<file path="config.mk">
export PLATFORM = ihp-sg13g2
export DESIGN_NAME = seq_stage_ctrl
export DESIGN_NICKNAME = d
export VERILOG_FILES = /design/src/rtl/seq_pkg.sv /design/src/rtl/seq_pc_select.sv /design/src/rtl/seq_stage_ctrl.sv
export SDC_FILE = /design/constraint.sdc
export NUM_CORES = 1
export LEC_CHECK = 0
export BUFFER_PORTS_ARGS = -buffer_cell sg13g2_buf_4
export CAP_MARGIN = 0
export CORE_MARGIN = 24
export CORE_UTILIZATION = 57
export CTS_BUF_LIST = sg13g2_buf_8
export CTS_CLUSTER_SIZE = 7
export DETAILED_ROUTE_END_ITERATION = 10
export PLACE_DENSITY_LB_ADDON = 0.3
export SKIP_LAST_GASP = 1
export SYNTH_ARGS = -nofsm -noshare
export SYNTH_HDL_FRONTEND = slang
export SYNTH_SLANG_ARGS = --single-unit
</file>
<file path="constraint.sdc">
create_clock -name clk -period 1.6 [get_ports clk]
set_clock_uncertainty 0.1 [all_clocks]
set_input_delay 0.48 -clock clk [delete_from_list [all_inputs] [get_ports clk]]
set_output_delay 0.48 -clock clk [all_outputs]
set_load 0.03 [all_outputs]
</file>
<file path="src/rtl/seq_pkg.sv">
// Shared definitions for the sequential Y86-64 stage sequencer: instruction
// codes, status codes and the stage FSM state type.
package seq_pkg;

    localparam logic [3:0] IHALT   = 4'd0;
    localparam logic [3:0] INOP    = 4'd1;
    localparam logic [3:0] IRRMOVQ = 4'd2;
    localparam logic [3:0] IIRMOVQ = 4'd3;
    localparam logic [3:0] IRMMOVQ = 4'd4;
    localparam logic [3:0] IMRMOVQ = 4'd5;
    localparam logic [3:0] IOPQ    = 4'd6;
    localparam logic [3:0] IJXX    = 4'd7;
    localparam logic [3:0] ICALL   = 4'd8;
    localparam logic [3:0] IRET    = 4'd9;
    localparam logic [3:0] IPUSHQ  = 4'd10;
    localparam logic [3:0] IPOPQ   = 4'd11;

    localparam logic [1:0] STAT_AOK = 2'd0;
    localparam logic [1:0] STAT_HLT = 2'd1;
    localparam logic [1:0] STAT_ADR = 2'd2;
    localparam logic [1:0] STAT_INS = 2'd3;

    typedef enum logic [2:0] {
        IDLE      = 3'd0,
        FETCH     = 3'd1,
        DECODE    = 3'd2,
        EXECUTE   = 3'd3,
        MEMORY    = 3'd4,
        WRITEBACK = 3'd5,
        PCUPD     = 3'd6,
        STOP      = 3'd7
    } seq_state_e;

    // Codes above popq are not part of the Y86-64 instruction set.
    function automatic logic isInvalidIcode(input logic [3:0] code);
        return code > IPOPQ;
    endfunction

endpackage

</file>
<file path="src/rtl/seq_pc_select.sv">
// Combinational next-PC selection from the captured instruction results.
module seq_pc_select
    import seq_pkg::*;
(
    input  logic [3:0]  i_icode,
    input  logic        i_cnd,
    input  logic [63:0] i_valC,
    input  logic [63:0] i_valP,
    input  logic [63:0] i_valM,
    output logic [63:0] o_newPc
);

    always_comb begin
        o_newPc = i_valP;
        case (i_icode)
            ICALL:   o_newPc = i_valC;
            IJXX:    o_newPc = i_cnd ? i_valC : i_valP;
            IRET:    o_newPc = i_valM;
            default: o_newPc = i_valP;
        endcase
    end

endmodule

</file>
<file path="src/rtl/seq_stage_ctrl.sv">
// Stage sequencer and PC owner for the sequential Y86-64 core.
// Optional SEQ_PERF_CNT_EN adds saturating cycle/instruction counters.
module seq_stage_ctrl
    import seq_pkg::*;
#(
    parameter logic [63:0] RESET_PC = 64'd1
) (
    input  logic        clk,
    input  logic        rst_n,
    input  logic        start,
    input  logic [3:0]  icode,
    input  logic        imem_error,
    input  logic [63:0] valC,
    input  logic [63:0] valP,
    input  logic        cnd,
    input  logic [63:0] valM,
    input  logic        dmem_error,
    output logic [63:0] pc,
    output logic        fetch_en,
    output logic        decode_en,
    output logic        execute_en,
    output logic        memory_en,
    output logic        writeback_en,
    output logic [1:0]  stat,
    output logic        busy,
    output logic        halted
`ifdef SEQ_PERF_CNT_EN
    ,
    output logic [31:0] cycle_cnt,
    output logic [31:0] instr_cnt
`endif
);

    seq_state_e  r_state;
    seq_state_e  w_nextState;
    logic [1:0]  r_stat;
    logic [1:0]  w_nextStat;
    logic [63:0] r_pc;
    logic [3:0]  r_icode;
    logic [63:0] r_valC;
    logic [63:0] r_valP;
    logic        r_cnd;
    logic [63:0] r_valM;
    logic [63:0] w_newPc;

    always_ff @(posedge clk) begin
        if (!rst_n) begin
            r_state <= IDLE;
            r_stat  <= STAT_AOK;
        end else begin
            r_state <= w_nextState;
            r_stat  <= w_nextStat;
        end
    end

    always_comb begin
        w_nextState  = r_state;
        w_nextStat   = r_stat;
        fetch_en     = 1'b0;
        decode_en    = 1'b0;
        execute_en   = 1'b0;
        memory_en    = 1'b0;
        writeback_en = 1'b0;
        case (r_state)
            IDLE: begin
                if (start) w_nextState = FETCH;
            end
            FETCH: begin
                fetch_en    = 1'b1;
                w_nextState = DECODE;
            end
            // Fetch results arrive here; faults are ranked ADR, then HLT, then INS.
            DECODE: begin
                decode_en = 1'b1;
                if (imem_error) begin
                    w_nextStat  = STAT_ADR;
                    w_nextState = STOP;
                end else if (icode == IHALT) begin
                    w_nextStat  = STAT_HLT;
                    w_nextState = STOP;
                end else if (isInvalidIcode(icode)) begin
                    w_nextStat  = STAT_INS;
                    w_nextState = STOP;
                end else begin
                    w_nextState = EXECUTE;
                end
            end
            EXECUTE: begin
                execute_en  = 1'b1;
                w_nextState = MEMORY;
            end
            MEMORY: begin
                memory_en   = 1'b1;
                w_nextState = WRITEBACK;
            end
            WRITEBACK: begin
                writeback_en = ~dmem_error;
                if (dmem_error) begin
                    w_nextStat  = STAT_ADR;
                    w_nextState = STOP;
                end else begin
                    w_nextState = PCUPD;
                end
            end
            PCUPD:   w_nextState = FETCH;
            STOP:    w_nextState = STOP;
            default: w_nextState = IDLE;
        endcase
    end

    assign busy   = (r_state != IDLE) && (r_state != STOP);
    assign halted = (r_state == STOP);
    assign stat   = r_stat;
    assign pc     = r_pc;

    seq_pc_select u_pcSelect (
        .i_icode (r_icode),
        .i_cnd   (r_cnd),
        .i_valC  (r_valC),
        .i_valP  (r_valP),
        .i_valM  (r_valM),
        .o_newPc (w_newPc)
    );

    // Each stage result is captured in the cycle after its producer's strobe.
    always_ff @(posedge clk) begin
        if (!rst_n) begin
            r_pc    <= RESET_PC;
            r_icode <= 4'd0;
            r_valC  <= 64'd0;
            r_valP  <= 64'd0;
            r_cnd   <= 1'b0;
            r_valM  <= 64'd0;
        end else begin
            case (r_state)
                DECODE: begin
                    r_icode <= icode;
                    r_valC  <= valC;
                    r_valP  <= valP;
                end
                MEMORY:    r_cnd  <= cnd;
                WRITEBACK: r_valM <= valM;
                PCUPD:     r_pc   <= w_newPc;
                default: ;
            endcase
        end
    end

`ifdef SEQ_PERF_CNT_EN
    logic [31:0] r_cycleCnt;
    logic [31:0] r_instrCnt;

    always_ff @(posedge clk) begin
        if (!rst_n) begin
            r_cycleCnt <= 32'd0;
            r_instrCnt <= 32'd0;
        end else begin
            if (busy && (r_cycleCnt != '1)) r_cycleCnt <= r_cycleCnt + 32'd1;
            if ((r_state == PCUPD) && (r_instrCnt != '1)) r_instrCnt <= r_instrCnt + 32'd1;
        end
    end

    assign cycle_cnt = r_cycleCnt;
    assign instr_cnt = r_instrCnt;
`endif

endmodule
</file>
==> results summary, run 1 <==
The max-fanout violation count came out at 0. The average wire per standard cell is 27.98 um. The floorplan step set the die width to between 200 and 300 um. Of the synthesized area, sequential elements account for 53.32%.

The kind of path behind the tightest hold check is reg2reg. The required time of the critical path is 1.02 ns. The initial antenna violation count came to 0.

The count of H-tree levels built during CTS is 3. On the worst path, the slowest cell contributes a delay of 0.22 ns. After synthesis, the share of cell area in mux cells is 0.07425%.

The CTS buffer count is 47. The share of synthesized area in the top cell type comes to 53.32%. The number of flip-flops and latches in the synthesized netlist came out at 266. The DRC violation total after the first TritonRoute iteration is 782. The run finished with clean final reports. The y dimension of the die is between 200 and 300 um. TritonCTS built the clock tree. STA classifies the critical path endpoint as an output port. The total overflow reported by the global router came out at 0.

The post-place setup slack came out at 0.1019 ns. The number of vias per cell after detailed routing came out at approximately 5.7. The fraction of the cycle the final worst path needs came out at 96.82%.

The first global-routing pass estimated ~91 mm of wire. The average instance area after synthesis is 16.64 sq um. Once placement completed, the tool counted placed cells totaling ~2100. Data on the critical path arrives at its endpoint at roughly 0.97 ns. The basic-gate share of the synthesized area counting and, or, nand and nor cells is 23.72%. The critical path goes through inv_2 -> nor3_2 -> nor2_1 -> buf_4. The number of buffers on the longest clock path is 3. Setup repair after global routing could not meet its margin everywhere.

The setup-violating endpoint count in the final report came out at 0. The synthesized netlist devotes 14.61% of its cell area to compound gates. The most common cell in the netlist is nand2_1.

The number of instances in the synthesized netlist is 1469. The clock latency of the later-clocked register in the worst-skew pair is ~0.28 ns. In this run the count of I/O pins placed on the die edge is 275.

The slew of the pin with the lowest slew margin came out at 0.2953 ns. The first-pass detailed-route iteration total is 5. The biggest area contributor in the post-synthesis netlist is dfrbpq_1.

The Metal3 routed wirelength is 26.49 mm. The total routed wirelength came out at 59.82 mm. The placer congestion estimate is 0.5792. The number of max-cap violations is 0. The leakage component of the power is 848.2 nW. After synthesis, the largest family of logic cells by area is simple AND/OR/NAND/NOR gates. For this run, the number of Yosys warnings is 1. The area of the die is 0.06506 sq mm.

The shortest clock period the worst path allows after layout is around 1.5 ns. The number of buffer cells added on primary ports came out at 274. The region available for standard cell placement spans 0.04223 sq mm. The post-detailed-route DRC marker count came out at 0. The ratio of cells with drive above 1 in the final layout is 22.26%.

By area the synthesized netlist is led by dfrbpq_1 53%, nand2_1 12%, a21oi_1 8.2%. The element type at the critical path start is a register. The largest voltage drop on the vdd net came out at 15250 uV.

The number of library cell types mapped by synthesis came out at 35. The count of antenna diodes in the layout is 0. The count of hold buffers inserted by post-cts repair came out at 0.

Setup slack on the critical path of the routed design comes to 0.05093 ns. The detail route stage leaves a number of antenna-violating nets equal to 0. Along the worst path, the maximum fanout reaches 8. Relative to the synthesized area, the layout overhead comes to 30.03%. The mapped netlist covers ~0.024 sq mm. The upper clock frequency limit came out at roughly 650 MHz.

The maximum number of pins on one net before global-route repair is 9. The sum of routed wire segments on Metal2 is 30.77 mm. The number of vias in the routed layout came out at 12100.

By count the netlist is led by 400 x nand2_1, 266 x dfrbpq_1, 222 x a21oi_1, 85 x and3_1, 66 x o21ai_1. For this design the ratio of total power to cell area is 472.6 mW/mm^2. The type of the worst setup path is reg2out. The number of global-route vias before repair was 12530. For this run, the leading register cell type out of synthesis is dfrbpq_1.

The flow inserted 0 tap cells. The final cell count without fillers is ~2100. For this run, the total global-route usage over all layers was measured as 12.01%.

The worst slew slack as a fraction of its limit is 88.22%. The effective utilization at floorplan is 57.87%. The Metal4 layer wire length in the routed design is 2.560 mm. The number of placement rows is 54. CTS placed an instance of buf_8 at the clock tree root.

The net count of the finished layout is ~2300. The number of clock sinks came out at roughly 270. The xor/xnor cell area share of the yosys netlist came out at 0%. The critical-path cell with the highest stage delay is dfrbpq_2. The number of endpoints with negative hold slack in the final report is 0. The max-slew violation count came out at 0.

The clock transition at the registers of the reported paths came out at 0.03 ns. The wire-length estimate of the detail-placed layout is 49.23 mm.
==> worst max-delay path: cells and delay by family, from the launching register on <==
family	cells	cell delay, ns
flops	1	0.22
simple gates	2	0.21
buf+inv	2	0.25
==> where the power goes <==
part / internal [W] / switching [W]
Clock: 0.00225 / 0.00169
Combinational: 0.000640 / 0.000883
Sequential: 0.00942 / 0.000132
==> final cells by class <==
type | instances | area, sq um
Timing Repair Buffer | 490 | 5962
Tie cell | 266 | 1931
Fill cell | 1919 | 10450
Multi-Input combinational cell | 1017 | 9408
Clock buffer | 49 | 1156
Sequential cell | 266 | 13040
Inverter | 50 | 284.9
==> logic make-up after synthesis <==
group           count (synthesis)
compound gates                355
flops                         266
other cells                     1
simple gates                  661
mux                             1
buf+inv                       185
==> path summary, 6_finish.rpt <==
check        cells after the start       start  slack [ns]         end
max                              4  r_state[2]        0.05        busy
min                              2  r_valP[16]        0.19  r_valP[16]
max reg2reg                      7  r_state[1]        0.07      pc[47]
min reg2reg                      2  r_valP[16]        0.19  r_valP[16]
==> layout by cell type (no fill, tap or decap), types with 21 or more instances in the layout <==
master	netlist	layout
a21oi_1	222	222
a21oi_2	40	40
a221oi_1	23	23
and3_1	85	85
buf_1	52	164
buf_2	33	26
buf_4	28	280
buf_8	16	69
dfrbpq_1	266	263
inv_1	47	45
nand2_1	400	400
nand2_2	42	42
nand2b_1	21	21
nor3_1	46	44
nor4_1	43	43
o21ai_1	66	66
tiehi	1	266
==> what timing repair did <==
item                                    in CTS  in global routing
gates resized for setup                      4                  6
endpoints found under the setup margin       5                 20
pin swaps                                    0                  2
setup buffers                                0                  3
==> flip-flops by register name (all words and copies together), names as in the netlist <==
| name | count |
|---|---|
| pc | 64 |
| r_valP | 64 |
| r_state | 3 |
| r_icode | 4 |
| stat | 2 |
| r_valC | 64 |
| r_valM | 64 |
| r_cnd | 1 |
==> through the flow <==
| stage | utilization, % | instance area, sq um | hold slack (ns) | power [W] | setup TNS [ns] |
|---|---|---|---|---|---|
| floorplan | - | 26360 | 0.1733 | 0.01051 | 0 |
| global route | 75.25 | 31780 | 0.1986 | 0.01544 | -0.02590 |
| finish | 75.25 | 31780 | 0.1930 | 0.01502 | 0 |
| CTS | 75.16 | 31740 | 0.1924 | 0.01500 | -0.03193 |
| detailed placement | 72.37 | 30560 | 0.1816 | 0.01112 | 0 |
| global placement | 72.37 | 30560 | 0.1801 | 0.01107 | 0 |
==> routing by layer <==
layer   vias to the layer above  GRT usage [%]  part of all wire (%)
Metal1                     6253              -                     -
Metal5                        -              0                0.0017
Metal4                        2         0.4262                   4.3
Metal3                      373          18.71                    44
Metal2                     5475          30.16                    51
(Power assumes the default switching activity.)
==> run 2: changes to the inputs <==
- PLACE_DENSITY: default -> 0.83
- PLACE_DENSITY_LB_ADDON: 0.3 -> default
- SETUP_SLACK_MARGIN: default -> 0.5
==> run 2 against run 1 <==
Against the previous run: worst setup slack worse by 0.015 ns; power up 7.1%; register-to-register slack about the same; final area up 16%; first-iteration DRC count up 72%; maximum frequency down 0.98%; critical path depth up 1; flip-flop and latch count unchanged; sequential share of layout area down 5.6 points; wire length up 31%; die area unchanged; critical path type unchanged; largest cell class unchanged; largest power group unchanged.
==> results summary, run 2 (same netlist as run 1, synthesis figures left out) <==
The largest voltage drop on the vdd net was 20820 uV (+37%). The total overflow reported by the global router came out at 0 (unchanged). The max-slew violation count came out at 0 (unchanged).

The count of boundary I/O pins came out at 275 (unchanged). The area of the die came out at 0.06506 sq mm (unchanged). The worst stage delay on the critical path was 0.23 ns (about the same). The final instance area came out at 0.03678 sq mm (+16%). The power spent charging and discharging nets came out at 0.003191 W (+18%). The cell count after placement is 2094 (+0.38%). The biggest fanout along the worst timing path was 6 (-2). The clock latency of the later-clocked register in the worst-skew pair is 0.29 ns (about the same).

The total power divided by cell area was 437.3 mW/mm^2 (-7.5%). The final design utilization came out at 87.09% (+12 points). The initial antenna violation count is 0 (unchanged). The worst setup path is of the reg2out kind. The number of endpoints with negative hold slack in the final report came out at 0 (unchanged).

The run finished with clean final reports. The clock tree from TritonCTS is done. The count of hold buffers inserted by post-cts repair is 0 (unchanged).

The leakage component of the power came out at 740.7 nW (-13%). The width of the die came out at 255.1 um (unchanged). The setup-violating endpoint count in the final report is 0 (unchanged). The standard cell area after detailed placement came out at 0.03042 sq mm (-0.47%). The required time of the critical path is 1.02 ns (about the same). The number of vias per cell after detailed routing is 6.527 (+15%).

The relative contribution of sequential cells to total power was 59.6% (-4.0 points). The final net count came out at 2440 (+4.3%). The cell sitting at the root of the clock tree is a buf_8. The max-fanout violation count was 0 (unchanged). The number of global-route vias before repair is 13170 (+5.1%). The post-detailed-route DRC marker count is 0 (unchanged). For this design, the slowest cell found on the critical path is dfrbpq_2. The clock network fraction of total power is 25.5% (-0.7 points). The layout-stage area growth over the synthesis result came out at 50.49%. The first-pass GRT wire length was 98.55 mm (+8.4%).

The slew of the pin with the lowest slew margin came out at 0.2435 ns (-0.05184 ns). The shortest clock period the worst path allows after layout is 1.564 ns (+0.01532 ns). The ratio of cells with drive above 1 in the final layout is 38.61% (+16 points).

The tap cell count was 0 (unchanged). The number of buffers on the longest clock path is 3 (unchanged). The worst setup path is launched from a register. The upper clock frequency limit came out at 639.2 MHz (-0.98%). The library cell used most frequently in the layout, excluding fill and tap cells, is buf_4. The maximum number of pins on one net before global-route repair came to 9 (unchanged).

The internal power consumption was 0.01289 W (+4.7%). The DRC violation total after the first TritonRoute iteration came to 1347 (+72%). The total track usage was 13.08% (+1.1 points).

The top cell types in the final layout, fill and taps aside, are 275 x buf_4, 266 x tiehi, 265 x nand2_1. Setup repair after global routing could not meet its margin everywhere. The element type at the critical path end is an output port. The clock transition at the registers of the reported paths is 0.04 ns (about the same). The count of H-tree levels built during CTS was 3 (unchanged).

The first-pass detailed-route iteration total came out at 5 (unchanged). The number of max-cap violations is 0 (unchanged). The tightest min-delay check is of the reg2reg type. The average wire per standard cell came out at 34.99 um (+25%). The share of power burned in combinational logic came out at 14.9% (+4.8 points).

The effective utilization at floorplan is 57.87% (unchanged). The arrival time at the worst endpoint was 0.98 ns (about the same). The number of placement rows is 54 (unchanged). The final cell count without fillers is 2238 (+4.7%). The signal on the critical path passes through buf_1 -> nor2b_2 -> nand2_2 -> inv_8 -> buf_8. Broken down by cell family, the worst path's largest delay share belongs to buffers and inverters. The count of antenna diodes in the layout is 0 (unchanged). The number of nets with antenna violations after detailed routing was 0 (unchanged). The total half-perimeter wirelength after legalization and detailed placement is 49.40 mm (+0.35%). The worst slew slack as a fraction of its limit came out at 90.29% (+2.1 points). The number of clock sinks came to 266 (unchanged). The y dimension of the die is 255.1 um (unchanged).

The buffers plus inverters on the worst setup path came out at 3 (+1). The total routed wirelength came to 78.31 mm (+31%). The number of vias in the routed layout came out at 14610 (+21%). The total core area came out at 0.04223 sq mm (unchanged). The CTS buffer count is 47 (unchanged).

The placer congestion estimate came out at 0.5794 (about the same). The fraction of the cycle the final worst path needs was 97.77% (+0.96 points). The number of buffer cells added on primary ports came to 274 (unchanged).

The net switching fraction of the power came out at 19.84% (+1.8 points).
-- run 2: power groups by stage --
stage	logic, W	registers, W	clock network (W)
floorplan	0.000935	0.00962	0
global placement	0.00141	0.00963	0
detailed placement	0.00145	0.00964	0
CTS	0.00184	0.00956	0.00397
global route	0.00252	0.00960	0.00430
finish	0.00240	0.00958	0.00410
-- run 2: final timing paths --
check | start | endpoint | slack, ns | depth (start not counted)
min reg2reg | r_valM[42] | r_valM[42] | 0.19 | 2
max reg2reg | r_state[0] | pc[50] | 0.06 | 11
min | r_valM[42] | r_valM[42] | 0.19 | 2
max | r_state[0] | decode_en | 0.04 | 5
-- run 2: through the flow --
| stage | TNS [ns] | setup WS, ns | hold WS (ns) | total power (W) |
|---|---|---|---|---|
| final | 0 | 0.03560 | 0.1931 | 0.01608 |
| after global routing | -0.02359 | -0.01205 | 0.2101 | 0.01642 |
| after floorplan | 0 | 0.3030 | 0.1729 | 0.01056 |
| after detailed placement | 0 | 0.07092 | 0.1855 | 0.01109 |
| after CTS | 0 | 0.08135 | 0.1916 | 0.01536 |
| after global placement | 0 | 0.1607 | 0.1803 | 0.01104 |
-- run 2: routing by layer --
layer   vias to the layer above  track usage, %  routed length [um]
Metal2                     7025           33.30               38870
Metal4                       14          0.4862                7756
Metal3                     1087           20.00               31610
Metal5                        -               0                  65
Metal1                     6482               -                   -
-- run 2: what timing repair did --
action / CTS / global route
pin swaps: 34 / 123
setup buffers: 43 / 52
setup endpoints to repair: 335 / 336
resized for setup: 249 / 392
-- run 2: worst reg2reg max path: stages, from the launching register on --
cell	delay (ns)
dfrbpq_2	0.23
buf_1	0.10
nor2b_2	0.10
buf_1	0.10
buf_2	0.08
buf_2	0.08
and2_2	0.15
buf_8	0.11
buf_16	0.08
buf_1	0.07
o21ai_1	0.08
a21oi_1	0.10
-- run 2: cell type report --
| cell class | instances | area (sq um) |
|---|---|---|
| sequential | 266 | 13040 |
| multi-input combinational | 1017 | 10740 |
| timing repair buffer | 590 | 9584 |
| fill | 1147 | 5450 |
| tie | 266 | 1931 |
| clock buffer | 49 | 1156 |
| inverter | 50 | 319.3 |
==> run 3: changes to the inputs <==
- CELL_PAD_IN_SITES_DETAIL_PLACEMENT: default -> 0
- CELL_PAD_IN_SITES_GLOBAL_PLACEMENT: default -> 2
- CORE_UTILIZATION: 57 -> 38
- PLACE_DENSITY: 0.83 -> default
- PLACE_DENSITY_LB_ADDON: default -> 0.1
==> run 3 against run 2 <==
Against the previous run: final area fell by 7.6%; clock power fell by 1%; power fell by 3.4%; first-iteration DRC count fell by 61%; critical path type unchanged.
==> results summary, run 3 (same netlist as run 1, synthesis figures left out) <==
The shortest clock period the worst path allows after layout is 1.519 ns (-0.04577 ns). The number of nets with antenna violations after detailed routing is 0 (unchanged). The worst hold path belongs to the class reg2reg. The max-slew violation count came out at 0 (unchanged).

The y dimension of the die came out at 301.6 um (+18%). The global routing usage on Metal4 is 0.05671% (-0.43 points). The worst hold slack came out at 0.1919 ns (-0.001141 ns). The number of max-cap violations is 0 (unchanged).

The largest voltage drop on the vdd net is 26090 uV (+25%). The maximum number of pins on one net before global-route repair came out at 9 (unchanged). The number of vias in the routed layout was 11820 (-19%). The number of placement rows came out at 66 (+22%). The area of the die came out at 0.09096 sq mm (+40%). The count of boundary I/O pins came out at 275 (unchanged). The fraction of Metal2 tracks used by global routing came out at 21.33% (-12 points). The number of global-route vias before repair is 12790 (-2.9%). TritonCTS built the clock tree. The worst hold path stage count was 2 (unchanged). The first-pass detailed-route iteration total came out at 5 (unchanged). The total power divided by cell area is 457.5 mW/mm^2 (+4.6%). The flow ran to the end, and the final reports show no timing, DRC or antenna violations.

The number of vias per cell after detailed routing is 5.432 (-17%). The cell count after placement is 2089 (-0.24%). The arrival time at the worst endpoint came out at 0.94 ns (-0.04 ns).

The leakage component of the power is 2046 nW (+180%). The final cell count without fillers came out at 2176 (-2.8%). The multi-input combinational cell area is 0.009910 sq mm (-7.8%).

The first-pass GRT wire length is 96.29 mm (-2.3%). The worst slew slack as a fraction of its limit came out at 89.09% (-1.2 points). The final worst slack was 0.08137 ns (+0.04577 ns). The post-detailed-route DRC marker count is 0 (unchanged). The post-place setup slack came out at 0.01073 ns (-0.06019 ns).

The final net count is 2378 (-2.5%). The count of H-tree levels built during CTS is 3 (unchanged). The number of buffers on the longest clock path was 3 (unchanged).

The total half-perimeter wirelength after legalization and detailed placement is 53.53 mm (+8.4%). The setup-violating endpoint count in the final report came out at 0 (unchanged). The average wire per standard cell came out at 30.67 um (-12%). The upper clock frequency limit came out at 658.5 MHz (+3.0%). The total routed wirelength is 66.73 mm (-15%).

The clock latency of the later-clocked register in the worst-skew pair is 0.29 ns (about the same). In this run the most used layer during global routing was Metal2. The number of buffer cells added on primary ports came out at 274 (unchanged).

The required time of the critical path was 1.02 ns (about the same). The register cell area after layout came out at 0.01304 sq mm (about the same). The element type at the critical path start is a register. The total overflow reported by the global router was 0 (unchanged). The effective utilization at floorplan came out at 38.65% (-19 points).

The width of the die is 301.6 um (+18%). The total track usage came out at 9.371% (-3.7 points). The setup total negative slack is 0 ns (unchanged). The Metal3 track demand over resource in global routing is 16.52% (-3.5 points). The total core area came out at 0.06323 sq mm (+50%). The placer congestion estimate came out at 0.5233 (-9.7%).

The worst setup path is captured at an output port. The depth of the worst register-to-register path came out at 10 (-1). The most common cell after layout, fill and taps aside is nand2_1. The DRC violation total after the first TritonRoute iteration came out at 528 (-61%). The ratio of cells with drive above 1 in the final layout is 29.96% (-8.6 points). Setup repair after global routing could not meet its margin everywhere. The count of antenna diodes in the layout is 0 (unchanged).

The initial antenna violation count is 0 (unchanged). The slew of the pin with the lowest slew margin came out at 0.2737 ns (+0.03021 ns). The number of endpoints with negative hold slack in the final report came to 0 (unchanged). The CTS buffer count is 47 (unchanged). The fill cell instance count of the final layout came out at 3568 (+210%).

The clock transition at the registers of the reported paths came out at 0.03 ns (about the same). The library cells used most frequently in the layout, excluding fill and tap cells, are 346 x nand2_1, 280 x buf_4, 266 x tiehi. The type of the worst setup path is reg2out. The fraction of the cycle the final worst path needs came out at 94.91% (-2.9 points). The biggest fanout along the worst timing path came out at 5 (-1). The cell chosen for the clock root is buf_8. The number of clock sinks is 266 (unchanged).

The max-fanout violation count came to 0 (unchanged). Compared with the post-synthesis result, the final layout area differs by 39.00%. The tap cell count was 0 (unchanged).
[run 3: through the flow]
stage	cell area (sq um)	utilization, %	total power (W)
2_1_floorplan	26690	-	0.01056
3_3_place_gp	30560	48.33	0.01116
3_5_place_dp	30560	48.33	0.01117
4_1_cts	32240	50.99	0.01526
5_1_grt	33970	53.72	0.01602
6_report	33970	53.72	0.01554
[run 3: path summary, 6_finish.rpt]
kind	slack, ns	end	start
hold reg to reg	0.19	r_valP[47]	r_valP[47]
setup reg to reg	0.11	pc[44]	r_state[0]
hold / removal	0.19	r_valP[47]	r_valP[47]
setup / recovery	0.08	halted	r_state[1]
[run 3: what timing repair did]
action                                  in CTS  in global routing
setup buffers                               26                 12
resized for setup                           64                227
hold buffers                                 0                  0
pin swaps                                   11                 29
endpoints found under the setup margin     336                336
hold endpoints to repair                     0                  0
[run 3: where the power goes]
part	internal, W	switching (W)
Sequential	0.00942	0.000138
Combinational	0.000936	0.000988
Clock	0.00226	0.00180
[run 3: area by class of cell]
type                            count  area share (%)
Tie cell                          266           5.683
Sequential cell                   266           38.38
Multi-Input combinational cell   1017           29.17
Timing Repair Buffer              528           22.43
Inverter                           50          0.9294
Clock buffer                       49           3.402
[run 3: routing by layer]
layer | vias to the layer above | wire (um) | part of all wire (%)
Metal1 | 6328 | - | -
Metal2 | 5315 | 33830 | 51
Metal3 | 177 | 31760 | 48
Metal4 | 0 | 1146 | 1.7
Metal5 | - | 0 | 0
[run 3: worst max-delay path, cell delays in order (launching register included)]
cell and delay [ns]:
dfrbpq_2 0.21, inv_2 0.08, nor3_2 0.13, buf_2 0.13, buf_8 0.09
